## config.mk

```make
export PLATFORM = asap7
export DESIGN_NAME = siren_output_driver_flat
export DESIGN_NICKNAME = d
export VERILOG_FILES = /design/src/rtl/siren_output_driver_if.sv /design/src/rtl/siren_output_driver.sv /design/src/flat_wrapper.sv
export SDC_FILE = /design/constraint.sdc
export NUM_CORES = 1
export LEC_CHECK = 0
export BUFFER_PORTS_ARGS = -buffer_cell BUFx2_ASAP7_75t_R
export CAP_MARGIN = 30
export CORE_UTILIZATION = 45
export CORNER = BC
export DETAILED_ROUTE_END_ITERATION = 16
export SLEW_MARGIN = 10
export SYNTH_ARGS = -nofsm -noshare
export SYNTH_HDL_FRONTEND = slang
export SYNTH_SLANG_ARGS = --single-unit
```

## constraint.sdc

```tcl
# times in ps, capacitances in fF
create_clock -name clock -period 650 [get_ports clock]
set_input_delay 32.5 -clock clock [delete_from_list [all_inputs] [get_ports clock]]
set_output_delay 32.5 -clock clock [all_outputs]
set_load 0.5 [all_outputs]
```

## src/rtl/siren_output_driver_if.sv

```systemverilog
// Signal bundle between the alarm FSM and the siren output stage.
// The FSM side (master) drives the request levels; the driver side (slave)
// returns the physical output levels.
interface siren_output_driver_if;
  logic siren;
  logic statusIndicator;
  logic speaker;
  logic statusLed;
  logic sirenLamp;
  logic sirenActive;
  logic timedOut;

  modport master (
    output siren,
    output statusIndicator,
    input  speaker,
    input  statusLed,
    input  sirenLamp,
    input  sirenActive,
    input  timedOut
  );

  modport slave (
    input  siren,
    input  statusIndicator,
    output speaker,
    output statusLed,
    output sirenLamp,
    output sirenActive,
    output timedOut
  );
endinterface

```

## src/rtl/siren_output_driver.sv

```systemverilog
// Output stage of the anti-theft alarm: two-tone warbling speaker drive,
// registered status LED, siren lamp, and a cap on continuous sounding time
// after which the speaker is muted until siren is released and re-asserted.
module siren_output_driver #(
  parameter int unsigned SEC_COUNT    = 100000000,
  parameter int unsigned MAX_SIREN_S  = 30,
  parameter int unsigned TONE_HI_HALF = 25000,
  parameter int unsigned TONE_LO_HALF = 41667,
  parameter int unsigned WARBLE_COUNT = 25000000
) (
  input  logic                   clock,
  input  logic                   systemReset,
  siren_output_driver_if.slave   bus
);

  localparam int unsigned TONE_MAX = (TONE_HI_HALF > TONE_LO_HALF) ? TONE_HI_HALF : TONE_LO_HALF;
  localparam int unsigned TICK_W   = $clog2(SEC_COUNT) + 1;
  localparam int unsigned SEC_W    = $clog2(MAX_SIREN_S) + 1;
  localparam int unsigned TONE_W   = $clog2(TONE_MAX) + 1;
  localparam int unsigned WARB_W   = $clog2(WARBLE_COUNT) + 1;

  localparam logic [TICK_W-1:0] TICK_LAST = TICK_W'(SEC_COUNT - 1);
  localparam logic [TICK_W-1:0] TICK_ONE  = TICK_W'(1);
  localparam logic [SEC_W-1:0]  SEC_LAST  = SEC_W'(MAX_SIREN_S - 1);
  localparam logic [SEC_W-1:0]  SEC_ONE   = SEC_W'(1);
  localparam logic [TONE_W-1:0] HI_LAST   = TONE_W'(TONE_HI_HALF - 1);
  localparam logic [TONE_W-1:0] LO_LAST   = TONE_W'(TONE_LO_HALF - 1);
  localparam logic [TONE_W-1:0] TONE_ONE  = TONE_W'(1);
  localparam logic [WARB_W-1:0] WARB_LAST = WARB_W'(WARBLE_COUNT - 1);
  localparam logic [WARB_W-1:0] WARB_ONE  = WARB_W'(1);

  typedef enum logic [1:0] {
    ST_IDLE     = 2'd0,
    ST_SOUNDING = 2'd1,
    ST_MUTED    = 2'd2
  } state_t;

  state_t              state_r;
  state_t              next_state_s;
  logic [TICK_W-1:0]   tick_cnt_r;
  logic [SEC_W-1:0]    sec_cnt_r;
  logic [TONE_W-1:0]   tone_cnt_r;
  logic [WARB_W-1:0]   warble_cnt_r;
  logic                tone_hi_r;
  logic                speaker_r;
  logic                status_led_r;
  logic                siren_active_r;
  logic                siren_lamp_r;
  logic                timed_out_r;

  logic                tick_wrap_s;
  logic                timeout_s;
  logic                tone_last_s;
  logic                warble_last_s;
  logic                keep_sounding_s;
  logic                siren_active_s;
  logic                siren_lamp_s;
  logic                timed_out_s;

  // Terminal-count decodes for the second timer and the tone/warble dividers.
  always_comb begin
    tick_wrap_s   = (tick_cnt_r == TICK_LAST);
    timeout_s     = tick_wrap_s && (sec_cnt_r == SEC_LAST);
    warble_last_s = (warble_cnt_r == WARB_LAST);
    if (tone_hi_r) begin
      tone_last_s = (tone_cnt_r == HI_LAST);
    end else begin
      tone_last_s = (tone_cnt_r == LO_LAST);
    end
  end

  // State register.
  always_ff @(posedge clock or posedge systemReset) begin
    if (systemReset) begin
      state_r <= ST_IDLE;
    end else begin
      state_r <= next_state_s;
    end
  end

  // Next-state logic; a released siren takes priority over the timeout.
  always_comb begin
    next_state_s = ST_IDLE;
    case (state_r)
      ST_IDLE: begin
        if (bus.siren) next_state_s = ST_SOUNDING;
        else           next_state_s = ST_IDLE;
      end
      ST_SOUNDING: begin
        if (!bus.siren)    next_state_s = ST_IDLE;
        else if (timeout_s) next_state_s = ST_MUTED;
        else               next_state_s = ST_SOUNDING;
      end
      ST_MUTED: begin
        if (bus.siren) next_state_s = ST_MUTED;
        else           next_state_s = ST_IDLE;
      end
      default: next_state_s = ST_IDLE;
    endcase
  end

  // Output decode of the next state, so flags change on the same edge as the state.
  always_comb begin
    siren_active_s  = 1'b0;
    siren_lamp_s    = 1'b0;
    timed_out_s     = 1'b0;
    keep_sounding_s = (state_r == ST_SOUNDING) && (next_state_s == ST_SOUNDING);
    case (next_state_s)
      ST_SOUNDING: begin
        siren_active_s = 1'b1;
        siren_lamp_s   = 1'b1;
      end
      ST_MUTED: begin
        siren_lamp_s = 1'b1;
        timed_out_s  = 1'b1;
      end
      default: begin
        siren_active_s = 1'b0;
        siren_lamp_s   = 1'b0;
        timed_out_s    = 1'b0;
      end
    endcase
  end

  // Register the status LED and the state-derived flags.
  always_ff @(posedge clock or posedge systemReset) begin
    if (systemReset) begin
      status_led_r   <= 1'b0;
      siren_active_r <= 1'b0;
      siren_lamp_r   <= 1'b0;
      timed_out_r    <= 1'b0;
    end else begin
      status_led_r   <= bus.statusIndicator;
      siren_active_r <= siren_active_s;
      siren_lamp_r   <= siren_lamp_s;
      timed_out_r    <= timed_out_s;
    end
  end

  // Timers and warbling tone; everything is cleared whenever we are not
  // staying in SOUNDING, which also gives a clean start on entry.
  always_ff @(posedge clock or posedge systemReset) begin
    if (systemReset) begin
      tick_cnt_r   <= '0;
      sec_cnt_r    <= '0;
      tone_cnt_r   <= '0;
      warble_cnt_r <= '0;
      tone_hi_r    <= 1'b1;
      speaker_r    <= 1'b0;
    end else if (!keep_sounding_s) begin
      tick_cnt_r   <= '0;
      sec_cnt_r    <= '0;
      tone_cnt_r   <= '0;
      warble_cnt_r <= '0;
      tone_hi_r    <= 1'b1;
      speaker_r    <= 1'b0;
    end else begin
      if (tick_wrap_s) begin
        tick_cnt_r <= '0;
        sec_cnt_r  <= sec_cnt_r + SEC_ONE;
      end else begin
        tick_cnt_r <= tick_cnt_r + TICK_ONE;
      end

      if (warble_last_s) begin
        warble_cnt_r <= '0;
        tone_hi_r    <= ~tone_hi_r;
        tone_cnt_r   <= '0;
      end else begin
        warble_cnt_r <= warble_cnt_r + WARB_ONE;
        if (tone_last_s) tone_cnt_r <= '0;
        else             tone_cnt_r <= tone_cnt_r + TONE_ONE;
      end

      if (tone_last_s) speaker_r <= ~speaker_r;
      else             speaker_r <= speaker_r;
    end
  end

  assign bus.speaker     = speaker_r;
  assign bus.statusLed   = status_led_r;
  assign bus.sirenLamp   = siren_lamp_r;
  assign bus.sirenActive = siren_active_r;
  assign bus.timedOut    = timed_out_r;

endmodule
```

## src/flat_wrapper.sv

```systemverilog
// flat-port wrapper written by rule: the top's interface ports become plain ports
module siren_output_driver_flat 
#(
  parameter int unsigned SEC_COUNT    = 100000000,
  parameter int unsigned MAX_SIREN_S  = 30,
  parameter int unsigned TONE_HI_HALF = 25000,
  parameter int unsigned TONE_LO_HALF = 41667,
  parameter int unsigned WARBLE_COUNT = 25000000
)
  (clock, systemReset, bus_siren, bus_statusIndicator, bus_speaker, bus_statusLed, bus_sirenLamp, bus_sirenActive, bus_timedOut);
  siren_output_driver_if bus_i ();
  input  logic clock;
  input  logic systemReset;
  input wire logic [$bits(bus_i.siren)-1:0] bus_siren;
  input wire logic [$bits(bus_i.statusIndicator)-1:0] bus_statusIndicator;
  output wire logic [$bits(bus_i.speaker)-1:0] bus_speaker;
  output wire logic [$bits(bus_i.statusLed)-1:0] bus_statusLed;
  output wire logic [$bits(bus_i.sirenLamp)-1:0] bus_sirenLamp;
  output wire logic [$bits(bus_i.sirenActive)-1:0] bus_sirenActive;
  output wire logic [$bits(bus_i.timedOut)-1:0] bus_timedOut;
  assign bus_i.siren = bus_siren;
  assign bus_i.statusIndicator = bus_statusIndicator;
  assign bus_speaker = bus_i.speaker;
  assign bus_statusLed = bus_i.statusLed;
  assign bus_sirenLamp = bus_i.sirenLamp;
  assign bus_sirenActive = bus_i.sirenActive;
  assign bus_timedOut = bus_i.timedOut;
  siren_output_driver #(.SEC_COUNT(SEC_COUNT), .MAX_SIREN_S(MAX_SIREN_S), .TONE_HI_HALF(TONE_HI_HALF), .TONE_LO_HALF(TONE_LO_HALF), .WARBLE_COUNT(WARBLE_COUNT)) u_core (.clock(clock), .systemReset(systemReset), .bus(bus_i));
endmodule
```

== Yosys cells after proc, flatten, opt, wreduce, memory -nomap -nowiden ==
Index checks and enable logic that the tools add are counted.

* Mux-type cells: 22
* Eq/ne operators: 12
* $add $sub $neg: 4
* Reductions and logical operators: 4
* Bitwise gates (word level): 2

{| class="wikitable"
|+ Operators with widths
! operator !! count
|-
| two-way mux 28 bit || 2
|-
| two-way mux 26 bit || 2
|-
| two-way mux 17 bit || 3
|-
| adder 28 x 1 -> 28 bit, second input constant || 1
|-
| equality test 28 x 27 -> 1 bit, second input constant || 1
|-
| adder 26 x 1 -> 26 bit, second input constant || 1
|-
| equality test 26 x 25 -> 1 bit, second input constant || 1
|-
| adder 17 x 1 -> 17 bit, second input constant || 1
|-
| equality test 17 x 15 -> 1 bit, second input constant || 1
|-
| equality test 17 x 16 -> 1 bit, second input constant || 1
|-
| two-way mux 6 bit || 2
|-
| two-way mux 1 bit || 9
|-
| adder 6 x 1 -> 6 bit, second input constant || 1
|-
| equality test 6 x 5 -> 1 bit, second input constant || 1
|-
| two-way mux 2 bit || 3
|-
| != test 2 x 1 -> 1 bit, second input constant || 3
|-
| one-hot mux 2 bit (3 select lines) || 1
|-
| equality test 2 x 1 -> 1 bit, second input constant || 2
|-
| equality test 2 bit, second input constant || 2
|-
| logical AND 1 bit || 2
|-
| zero test 2 bit || 1
|-
| NOT 1 bit || 2
|-
| OR reduction 2 bit || 1
|}

* Input bits: 4
* Register bits: 85
* Output and inout port bits: 5
* Word-level logic and storage cells: 55

== Logic depth before layout (Yosys ltp) ==
Gate-level depths: netlist (run 1).

* Word-level depth: 8
* Mapped depth: 7
* Gate-level depth less buffers: 5

== Worst setup path after synthesis (run 1) ==
Ideal clock, no wire load.

* Path type: reg2reg
* Start: register u_core.tick_cnt_r[13]
* End: register u_core.tone_hi_r
* Path slack: 416.0 ps
* Period minus slack after synthesis: 234.0 ps
* Cell stages (with the launch flop): 8
* Buffers on the path: 2
* Data arrival time: 219.0 ps
* Required time: 635.0 ps
* Library setup time: 15.0 ps
* Cells stage by stage: DFFASRHQNx1 OR4x2 OR4x1 OR3x1 OA31x2 BUFx6f BUFx6f NAND2x1

* Longest elaborated chain between the ends: 8
* Elaborated cells on any way between the ends: 9
* Those cells by class: 3 x eq/ne; 4 x mux; 2 x reduce/logical

{| class="wikitable"
|+ RTL lines
! element !! line !! RTL
|-
| start, declared || siren_output_driver.sv:40 || <nowiki>logic [TICK_W-1:0] tick_cnt_r;</nowiki>
|-
| start signal, assigned || siren_output_driver.sv:162 || <nowiki>tick_cnt_r <= tick_cnt_r + TICK_ONE;</nowiki>
|-
| equality test 28 x 27 -> 1 bit * || siren_output_driver.sv:62 || <nowiki>tick_wrap_s = (tick_cnt_r == TICK_LAST);</nowiki>
|-
| logical AND 1 bit * || siren_output_driver.sv:63 || <nowiki>timeout_s = tick_wrap_s && (sec_cnt_r == SEC_LAST);</nowiki>
|-
| two-way mux 2 bit * || siren_output_driver.sv:91 || <nowiki>else if (timeout_s) next_state_s = ST_MUTED;</nowiki>
|-
| two-way mux 2 bit * || siren_output_driver.sv:90 || <nowiki>if (!bus.siren) next_state_s = ST_IDLE;</nowiki>
|-
| one-hot mux 2 bit (3 select lines) * || siren_output_driver.sv:84 || <nowiki>case (state_r)</nowiki>
|-
| equality test 2 x 1 -> 1 bit * || siren_output_driver.sv:107 || <nowiki>keep_sounding_s = (state_r == ST_SOUNDING) && (next_state_s == ST_SOUNDING);</nowiki>
|-
| logical AND 1 bit * || siren_output_driver.sv:107 ||
|-
| != test 2 x 1 -> 1 bit (no line) / two-way mux 1 bit (equally long branches) || - ||
|-
| end signal, assigned || siren_output_driver.sv:167 || <nowiki>tone_hi_r <= ~tone_hi_r;</nowiki>
|-
| end, declared || siren_output_driver.sv:44 || <nowiki>logic tone_hi_r;</nowiki>
|}

Mark *: on every way between the ends. The rest lies on a longest branch, timed or not.
A chain may end at the register's enable or synchronous reset.

== Worst setup path after layout (run 1) ==
* Start: register u_core.tick_cnt_r[13]
* End: register u_core.sec_cnt_r[1]

* Longest elaborated chain between the ends: 8
* Elaborated cells on any way between the ends: 9
* Those cells by class: 3 x eq/ne; 4 x mux; 2 x reduce/logical

{| class="wikitable"
|+ RTL lines
! element !! line !! RTL
|-
| equality test 28 x 27 -> 1 bit * || siren_output_driver.sv:62 ||
|-
| logical AND 1 bit || siren_output_driver.sv:63 ||
|-
| two-way mux 2 bit || siren_output_driver.sv:91 ||
|-
| two-way mux 2 bit || siren_output_driver.sv:90 ||
|-
| one-hot mux 2 bit (3 select lines) || siren_output_driver.sv:84 ||
|-
| equality test 2 x 1 -> 1 bit || siren_output_driver.sv:107 ||
|-
| logical AND 1 bit || siren_output_driver.sv:107 ||
|-
| != test 2 x 1 -> 1 bit (no line) / two-way mux 6 bit (equally long branches) || - ||
|-
| end signal, assigned || siren_output_driver.sv:160 || <nowiki>sec_cnt_r <= sec_cnt_r + SEC_ONE;</nowiki>
|-
| end, declared || siren_output_driver.sv:41 || <nowiki>logic [SEC_W-1:0] sec_cnt_r;</nowiki>
|}

Marked as above.

==> results of run 1 <==
[layout make-up]
| type | count | share of cell area |
|---|---|---|
| clock buffer | 11 | 0.0161 |
| clock inverter | 5 | 0.00624 |
| inverter | 42 | 0.0255 |
| multi-input combinational | 290 | 0.419 |
| sequential | 83 | 0.434 |
| tap | 88 | 0.0354 |
| tie | 83 | 0.0501 |
| timing repair buffer | 13 | 0.0133 |
[state kept, by name (all words and copies together) (netlist names)]
register and flops:
u_core.state_r 1, u_core.bus.sirenActive 1, u_core.tone_cnt_r 17, u_core.bus.speaker 1, u_core.bus.statusLed 1, u_core.tick_cnt_r 28
u_core.warble_cnt_r 26, u_core.bus.sirenLamp 1, u_core.tone_hi_r 1, u_core.sec_cnt_r 6
[layer usage]
layer  vias up  part of all wire  global-route usage  wire length [um]
M2        2454              0.42               0.159               445
M3         153              0.50               0.137               529
M7           -                 0                   0                 0
M1        1634                 -                   -                 -
M5           0             0.020              0.0240                21
M4          18             0.054              0.0155                57
M6           0                 0                   0                 0
[path summary, 6_finish.rpt]
kind	start	endpoint	slack [ps]	cells after the start
max	u_core.tick_cnt_r[13]	u_core.sec_cnt_r[1]	313	5
min	bus_statusIndicator	u_core.bus.statusLed	5	3
max reg2reg	u_core.tick_cnt_r[13]	u_core.sec_cnt_r[1]	313	5
min reg2reg	u_core.tick_cnt_r[4]	u_core.tick_cnt_r[4]	49	2
max in group asynchronous	systemReset	u_core.tone_hi_r	499	4
min in group asynchronous	systemReset	u_core.warble_cnt_r[3]	8	3
[cells in the mapped netlist, types with 2 or more instances]
cell / n / area, sq um
BUFx6f: 4 / 0.583
XNOR2x2: 13 / 2.08
OR3x1: 34 / 2.97
DFFASRHQNx1: 83 / 31.5
OR5x1: 10 / 1.17
AND2x2: 9 / 0.787
AO22x1: 2 / 0.262
AOI21x1: 3 / 0.350
NOR2x1: 8 / 0.700
BUFx2: 9 / 0.656
OA211x2: 3 / 0.350
NOR3x1: 3 / 0.481
AND2x4: 5 / 0.729
AND4x1: 28 / 2.86
OA21x2: 8 / 0.816
OAI21x1: 20 / 2.33
OA31x2: 2 / 0.437
AND5x1: 3 / 0.350
INVx1: 42 / 1.84
XOR2x2: 10 / 1.60
NAND2x1: 30 / 2.62
OR2x2: 13 / 1.14
AND3x1: 48 / 4.20
BUFx3: 3 / 0.262
OR4x1: 33 / 3.37
[power by group through the flow]
stage          logic, uW  clock network (uW)  registers (uW)
2_1_floorplan       21.9                   0             114
3_3_place_gp        21.3                   0             115
3_5_place_dp        21.4                   0             115
4_1_cts             22.0                 121             112
5_1_grt             23.4                 127             112
6_report            22.0                 118             112
[worst max-delay path: cells and delay by family, from the launching register on]
family          cells  cell delay [ps]
simple gates        3              109
compound gates      2              140
flops               1               54
[cell families after synthesis]
kind of cell    Yosys count  share of synthesized area
compound gates           40                     0.0747
xor+xnor                 24                     0.0592
buf+inv                  58                     0.0512
flops                    83                      0.482
other cells               1                   0.000671
simple gates            226                      0.332
[metrics by stage]
step	power [uW]	util	cell area [sq um]
after floorplan	136	-	68.8
after global placement	136	0.495	70.6
after detailed placement	136	0.495	70.6
after CTS	255	0.509	72.5
after global routing	262	0.509	72.5
final	251	0.509	72.5
[repair_timing]
action | CTS | global route
endpoints found under the hold margin | 5 | 0
endpoints found under the setup margin | 0 | 0
hold buffers | 4 | 0
resized for setup | 0 | 0
==> impl_metrics.json, run 1 <==
{
  "clock_skew_ps": 4.18,
  "ir_drop_mv": 1.07,
  "power.density_nw_per_um2": 3470,
  "finalNonFillerCells": 615,
  "grt_pass1_vias": 3884,
  "cpPeakStageDelay_ps": 74,
  "fillerInstances": 733,
  "finalCritPeriodShare": 0.518,
  "die_h_um": 14.0,
  "grt_max_degree": 68,
  "finalSetupViolCount": 0,
  "route.detailed.drc": 0,
  "combPwrFrac": 0.087,
  "hold_violations": 0,
  "firstDrtPassIters": 4,
  "ys_seq_elements": 83,
  "wl_mm": 1.05,
  "place.gp.congestion": 0.495,
  "postCtsSetupRepairBufs": 0,
  "final_nets": 526,
  "grt_use_total": 0.0685,
  "placed_cells": 595,
  "drv_slew": 0,
  "gr-total-overflow": 0,
  "clock-root-buffer": "BUFx4",
  "clock_power_share": 0.469,
  "ys_types": 31,
  "tightest_slew_ps": 208,
  "criticalPathCategory": "flip-flop to flip-flop",
  "critPathRequiredTime_ps": 692,
  "ant_nets": 0,
  "regArea_sq_um": 31.5,
  "p_leak_uw": 0.0308,
  "hold_class": "primary input to flip-flop",
  "place_ws_ps": 327,
  "drive_above_1_share": 0.180,
  "die_area_sq_um": 197,
  "cp_data_arrival_time_ps": 379,
  "synth_ff_type": "DFFASRHQNx1",
  "pwr-share-seq": 0.444,
  "p_sw_uw": 89.6,
  "cts_max_level": 3,
  "endpoint_kind": "flip-flop",
  "vias": 4259,
  "cp_max_fo": 67,
  "numCtsBuffers": 9,
  "crit_chain": "OR4x2, OR4x1, OR3x1, OA31x2, OA211x2",
  "initial_core_util": 0.458,
  "swShare": 0.356,
  "drt_iter0_markers": 106,
  "hpwl_um": 714,
  "holdWs_ps": 4.70,
  "power.internal_uw": 162,
  "start_kind": "flip-flop",
  "multi_input_area_sq_um": 30.4,
  "grt_pass1_wl_mm": 1.76,
  "seq_area_frac_synth": 0.482,
  "rsz0062_at_grt": "no",
  "synthCells": 432,
  "relSlewSlack": 0.351,
  "rows": 44,
  "clk_pin_slew_worst_paths_ps": 19,
  "netlist_area_sq_um": 65.2,
  "viasPerCell": 6.93,
  "period_needed_ps": 337,
  "final_cell_mix": "DFFASRHQNx1, TIEHIx1, AND3x1",
  "clockBufferDepth": 2,
  "routedWlPerCell_um": 1.71,
  "synth.avg_cell_area_sq_um": 0.151,
  "drv_cap": 0,
  "async_flop_share": 1.00,
  "die_w_um": 14.0,
  "clock_latency_ps": 50,
  "cts_tree": "done",
  "n_antenna_cell": 0,
  "setup_ws_ps": 313,
  "coreArea_sq_um": 142,
  "status": "completed",
  "yosysWarnings": 1,
  "io_buffers": 8,
  "pin_count": 9,
  "fmax_ghz": 2.97,
  "finalSetupTns_ps": 0,
  "syn2layout_area_growth_pct": 11.1,
  "clkSinkCount": 83,
  "critPathSlowestCell": "OA31x2"
}
Note: power is estimated with default switching activity, not from simulation.
==> run 2: changes to the inputs <==
--- a/config.mk
+++ b/config.mk
@@ -5,6 +5,7 @@
 export SDC_FILE = /design/constraint.sdc
 export NUM_CORES = 1
 export LEC_CHECK = 0
+export ABC_AREA = 1
 export BUFFER_PORTS_ARGS = -buffer_cell BUFx2_ASAP7_75t_R
 export CAP_MARGIN = 30
 export CORE_UTILIZATION = 45
==> constraint.sdc (replaced) <==
# times in ps, capacitances in fF
create_clock -name clock -period 350 [get_ports clock]
set_input_delay 17.5 -clock clock [delete_from_list [all_inputs] [get_ports clock]]
set_output_delay 17.5 -clock clock [all_outputs]
set_load 0.5 [all_outputs]
==> run 2 against run 1 <==
  * The flow now finishes with violations (negative hold slack)
  * Synthesized cell count grew 23%
  * Register-to-register slack lost 230 ps
  * Critical path type unchanged
  * Synthesized area grew 14%
  * Highest routed layer unchanged
  * Count of clock-buffer cells in the layout grew 1
  * Worst setup slack lost 230 ps
  * Power grew 130%
==> impl_metrics.json, run 2 <==
{
  "seq_area_frac_synth": 0.424,
  "numCtsBuffers": 9,
  "synth_top_cell_area_share": 0.424,
  "cts_tree": "done",
  "period_needed_ps": 269,
  "gr-total-overflow": 0,
  "finalSetupViolCount": 0,
  "final_core_util": 0.508,
  "die_h_um": 14.8,
  "fmax_ghz": 3.72,
  "place.gp.congestion": 0.536,
  "synth_most_common_cell": "NOR2x1",
  "final_nets": 636,
  "clock_skew_ps": 3.90,
  "regArea_sq_um": 31.5,
  "start_kind": "flip-flop",
  "drv_cap": 0,
  "critPathRequiredTime_ps": 384,
  "hold_class": "primary input to asynchronous set/reset pin",
  "final_common_cell": "NOR2x1",
  "drive_above_1_share": 0.187,
  "clock_latency_ps": 49,
  "synth_ff_type": "DFFASRHQNx1",
  "status": "finished, violations left",
  "cpPeakStageDelay_ps": 54,
  "synth.area.top_cells": "DFFASRHQNx1, NOR2x1, NAND2x1",
  "clock-root-buffer": "BUFx4",
  "io_buffers": 8,
  "ys_seq_elements": 83,
  "routedWlPerCell_um": 1.61,
  "grt_max_degree": 52,
  "hpwl_um": 864,
  "clk_pin_slew_worst_paths_ps": 21,
  "drv_slew": 0,
  "clockBufferDepth": 2,
  "holdWs_ps": -0.00819,
  "ant_nets": 0,
  "synth.avg_cell_area_sq_um": 0.139,
  "finalNonFillerCells": 730,
  "cp_max_fo": 21,
  "cp_data_arrival_time_ps": 303,
  "crit_chain": "NOR2x2, NAND2x2, NOR2x2, NAND2x2, NOR3x2, AOI21x1, BUFx6f, BUFx3, AND3x1",
  "power.density_nw_per_um2": 7110,
  "critPathSlowestCell": "DFFASRHQNx1",
  "wl_mm": 1.18,
  "largest_reg_flops": 28,
  "ir_drop_mv": 2.69,
  "drt_iter0_markers": 101,
  "finalSetupTns_ps": 0,
  "hold_violations": 1,
  "finalCritPeriodShare": 0.769,
  "p_leak_uw": 0.0367,
  "yosys-top-cells-count": "NOR2x1, DFFASRHQNx1, INVx1",
  "violations": "negative hold slack",
  "syn2layout_area_growth_pct": 11.2,
  "endpoint_kind": "flip-flop",
  "criticalPathCategory": "flip-flop to flip-flop",
  "grt_pass1_vias": 4335,
  "pin_count": 9,
  "grt_use_total": 0.0687,
  "rows": 47,
  "async_flop_share": 1.00,
  "cts_max_level": 3,
  "ys_types": 29,
  "die_w_um": 14.8,
  "route.detailed.drc": 0,
  "die_area_sq_um": 220,
  "postCtsSetupRepairBufs": 0,
  "relSlewSlack": 0.571,
  "worst_path_dominant_cell_family": "simple AND/OR/NAND/NOR gates",
  "final_cell_mix": "NOR2x1, DFFASRHQNx1, TIEHIx1",
  "n_antenna_cell": 0,
  "coreArea_sq_um": 162,
  "fillerInstances": 902,
  "yosysWarnings": 1,
  "tightest_slew_ps": 137,
  "synthCells": 532,
  "rsz0062_at_grt": "no",
  "multi_input_area_sq_um": 38.4,
  "clkSinkCount": 83,
  "critPathBufInv": 2,
  "yosys.area.top_type": "DFFASRHQNx1",
  "grt_pass1_wl_mm": 2.00,
  "firstDrtPassIters": 4,
  "initial_core_util": 0.457,
  "regMostFlops": "u_core.tick_cnt_r",
  "vias": 4497,
  "reg_top3": "u_core.tick_cnt_r x28, u_core.warble_cnt_r x26, u_core.tone_cnt_r x17",
  "placed_cells": 708,
  "netlist_area_sq_um": 74.2,
  "viasPerCell": 6.16
}
==> run 2: cells by family (layout without fill, tap and decap cells) <==
| logic type | after synthesis | after routing | share of synthesized area |
|---|---|---|---|
| buf+inv | 82 | 104 | 0.0584 |
| simple gates | 293 | 293 | 0.386 |
| other cells | 1 | 83 | 0.000590 |
| xor+xnor | 35 | 35 | 0.0757 |
| flops | 83 | 83 | 0.424 |
| compound gates | 38 | 38 | 0.0558 |
==> run 2: path summary, 6_finish.rpt <==
path | start | endpoint | slack [ps] | cells past startpoint
setup reg to reg | u_core.tick_cnt_r[0] | u_core.tick_cnt_r[10] | 81 | 9
max in group asynchronous | systemReset | u_core.warble_cnt_r[13] | 250 | 4
hold reg to reg | u_core.warble_cnt_r[1] | u_core.warble_cnt_r[1] | 48 | 2
hold / removal | systemReset | u_core.tone_cnt_r[13] | -0.008 | 3
min in group clock | bus_siren | u_core.bus.sirenLamp | 5 | 4
setup / recovery | u_core.tick_cnt_r[0] | u_core.tick_cnt_r[10] | 81 | 9
==> run 2: what timing repair did <==
action,CTS,global route
hold endpoints to repair,34,0
hold buffers,7,0
resized for setup,0,0
==> run 2: tightest hold or removal path: stages <==
cell and delay [ps]:
BUFx2 10, BUFx2 13, INVx2 37
==> run 2: cell type report <==
class                      instances  share of cell area
timing repair buffer              18              0.0171
clock inverter                     3             0.00300
tie                               83              0.0440
clock buffer                      12              0.0177
sequential                        83               0.381
multi-input combinational        366               0.465
inverter                          71              0.0385
tap                               94              0.0332
==> run 2: stage by stage <==
stage,total power [uW],setup WS (ps),instance area (sq um)
after detailed placement,359,85.4,80.3
after global placement,359,88.1,80.3
final,587,81.0,82.5
after global routing,611,70.4,82.5
after CTS,593,81.8,82.5
after floorplan,353,115,77.8
==> run 2: per-layer routing <==
layer | GRT usage | wire length, um | vias to the layer above
M7 | 0 | 0 | -
M6 | 0 | 0 | 0
M5 | 0.0216 | 24 | 0
M4 | 0.0122 | 47 | 21
M3 | 0.142 | 599 | 115
M2 | 0.159 | 503 | 2564
M1 | - | - | 1797
==> run 2: report_power, final <==
part | total, uW | switching (uW) | internal, uW
logic | 125 | 87.7 | 36.8
registers | 228 | 12.0 | 216
clock network | 234 | 125 | 109
==> run 3: changes to the inputs <==
==> constraint.sdc (replaced) <==
# times in ps, capacitances in fF
create_clock -name clock -period 250 [get_ports clock]
set_input_delay 12.5 -clock clock [delete_from_list [all_inputs] [get_ports clock]]
set_output_delay 12.5 -clock clock [all_outputs]
set_load 0.5 [all_outputs]
==> run 3 against run 2 <==
  * The run now ends clean
  * Combinational power increased by 55%
  * Cell count increased by 2.3%
  * Critical path depth increased by 1
  * Global-route usage increased by 0.089 points
  * First-iteration DRC count decreased by 41%
  * Hold slack improved by 6.7 ps
  * Highest routed layer unchanged
==> impl_metrics.json, run 3 (synthesis gave the netlist of run 2 again) <==
{
  "status": "completed",
  "grt_pass1_wl_mm": 2.04,
  "vias": 4573,
  "final_nets": 652,
  "hpwl_um": 871,
  "firstDrtPassIters": 3,
  "cts_tree": "done",
  "ant_nets": 0,
  "p_sw_uw": 328,
  "power_uw": 841,
  "routedWlPerCell_um": 1.59,
  "grt_max_degree": 48,
  "drv_cap": 0,
  "critPathLaunch": "u_core.tick_cnt_r[2]",
  "ir_drop_mv": 2.97,
  "numCtsBuffers": 9,
  "relSlewSlack": 0.794,
  "drv_slew": 0,
  "n_antenna_cell": 0,
  "power.internal_uw": 513,
  "syn2layout_area_growth_pct": 13.3,
  "place_area_sq_um": 81.0,
  "clock_latency_ps": 49,
  "gr-total-overflow": 0,
  "grt_pass1_vias": 4426,
  "clock-root-buffer": "BUFx4",
  "largest_reg_flops": 28,
  "pwr-share-seq": 0.379,
  "die_area_sq_um": 220,
  "r2r-end": "u_core.warble_cnt_r[22]",
  "fin_area_sq_um": 84.1,
  "crit_end": "u_core.warble_cnt_r[22]",
  "place.gp.congestion": 0.536,
  "grt_use_total": 0.0696,
  "die_h_um": 14.8,
  "finalSetupTns_ps": 0,
  "viasPerCell": 6.12,
  "clk_pin_slew_worst_paths_ps": 21,
  "wl_mm": 1.19,
  "regMostFlops": "u_core.tick_cnt_r",
  "route.detailed.drc": 0,
  "finalCritPeriodShare": 0.944,
  "r2r_slack_ps": 14,
  "reg2reg_depth": 10,
  "initial_core_util": 0.457,
  "fmax_ghz": 4.24,
  "endpoint_kind": "flip-flop",
  "finalSetupViolCount": 0,
  "cp_max_fo": 15,
  "rsz0062_at_grt": "no",
  "drive_above_1_share": 0.208,
  "clock_skew_ps": 3.48,
  "final_common_cell": "NOR2x1",
  "drt_iter0_markers": 60,
  "criticalPathCategory": "flip-flop to flip-flop",
  "cp_data_arrival_time_ps": 271,
  "cts_max_level": 3,
  "rows": 47,
  "hold_violations": 0,
  "reg_top3": "u_core.tick_cnt_r x28, u_core.warble_cnt_r x26, u_core.tone_cnt_r x17",
  "final_cell_mix": "NOR2x1, DFFASRHQNx1, TIEHIx1",
  "die_w_um": 14.8,
  "combPwrFrac": 0.231,
  "coreArea_sq_um": 162,
  "hold_class": "primary input to asynchronous set/reset pin",
  "swShare": 0.390,
  "period_needed_ps": 236,
  "pin_count": 9,
  "finalNonFillerCells": 747,
  "clkSinkCount": 83,
  "clockBufferDepth": 2,
  "power.density_nw_per_um2": 10000,
  "critPathRequiredTime_ps": 285,
  "tightest_slew_ps": 65.8,
  "p_leak_uw": 0.0386,
  "reg2reg_from": "u_core.tick_cnt_r[2]",
  "io_buffers": 8,
  "start_kind": "flip-flop",
  "clock_power_share": 0.390,
  "placed_cells": 716
}
-- run 3: changes by cell type in the layout (fill, tap and decap cells not counted) --
cell,delta
BUFx3,+9
BUFx2,+3
BUFx6f,+3
INVx3,+2
INVx4,-2
INVx5,+2
BUFx12,-1
BUFx8,+1
-- run 3: per-stage QoR --
| stage | worst slack (ps) | util | hold slack, ps |
|---|---|---|---|
| floorplan | 17.6 | - | 2.53 |
| global placement | 4.16 | 0.499 | 13.5 |
| detailed placement | 0.983 | 0.499 | 13.6 |
| CTS | 0.482 | 0.514 | 0.167 |
| global route | 2.48 | 0.518 | 6.31 |
| finish | 13.9 | 0.518 | 6.71 |
-- run 3: critical path: stages, from the launching register on --
cell and delay [ps]:
DFFASRHQNx1 50, NOR2x1 19, NAND2x2 16, NOR2x2 21, NAND2x2 16, NOR3x2 14, AOI21x1 14, BUFx6f 23
NAND2x2 13, BUFx6f 18, AOI21x1 10
-- run 3: worst min-delay path by stage --
stage	from	to	slack, ps	depth (start not counted)
floorplan	bus_statusIndicator	u_core.bus.statusLed	3	0
global route	bus_statusIndicator	u_core.bus.statusLed	6	5
global placement	bus_statusIndicator	u_core.bus.statusLed	14	1
detailed placement	bus_statusIndicator	u_core.bus.statusLed	14	1
finish	systemReset	u_core.tone_cnt_r[14]	7	5
CTS	bus_siren	u_core.bus.sirenActive	0.2	4
-- run 3: timing repair --
action                     CTS  global route
resized for setup            0             0
hold endpoints to repair    16             1
setup buffers                0             4
hold buffers                10             1
setup endpoints to repair    2            17
pin swaps                    1             1
-- run 3: final cells by class --
class,instances,area [sq um]
inverters,71,3.18
clock inverters,5,0.423
flip-flops and latches,83,31.5
multi-input cells,366,38.4
clock buffers,11,1.33
well taps,94,2.74
tie cells,83,3.63
fillers,874,78.4
repair buffers,34,2.93
-- run 3: power groups by stage --
| stage | sequential (uW) | combinational [uW] | clock, uW |
|---|---|---|---|
| final | 318 | 194 | 328 |
| after global routing | 319 | 205 | 350 |
| after CTS | 319 | 179 | 335 |
| after detailed placement | 329 | 174 | 0 |
| after global placement | 328 | 174 | 0 |
| after floorplan | 327 | 167 | 0 |
-- run 3: layer usage --
metal  part of all wire  global-route usage  vias up  routed length, um
M1                    -                   -     1830                  -
M2                 0.42               0.161     2583                504
M3                 0.51               0.143      139                605
M4                0.043              0.0122       21                 51
M5                0.022              0.0226        0                 26
M6                    0                   0        0                  0
M7                    0                   0        -                  0
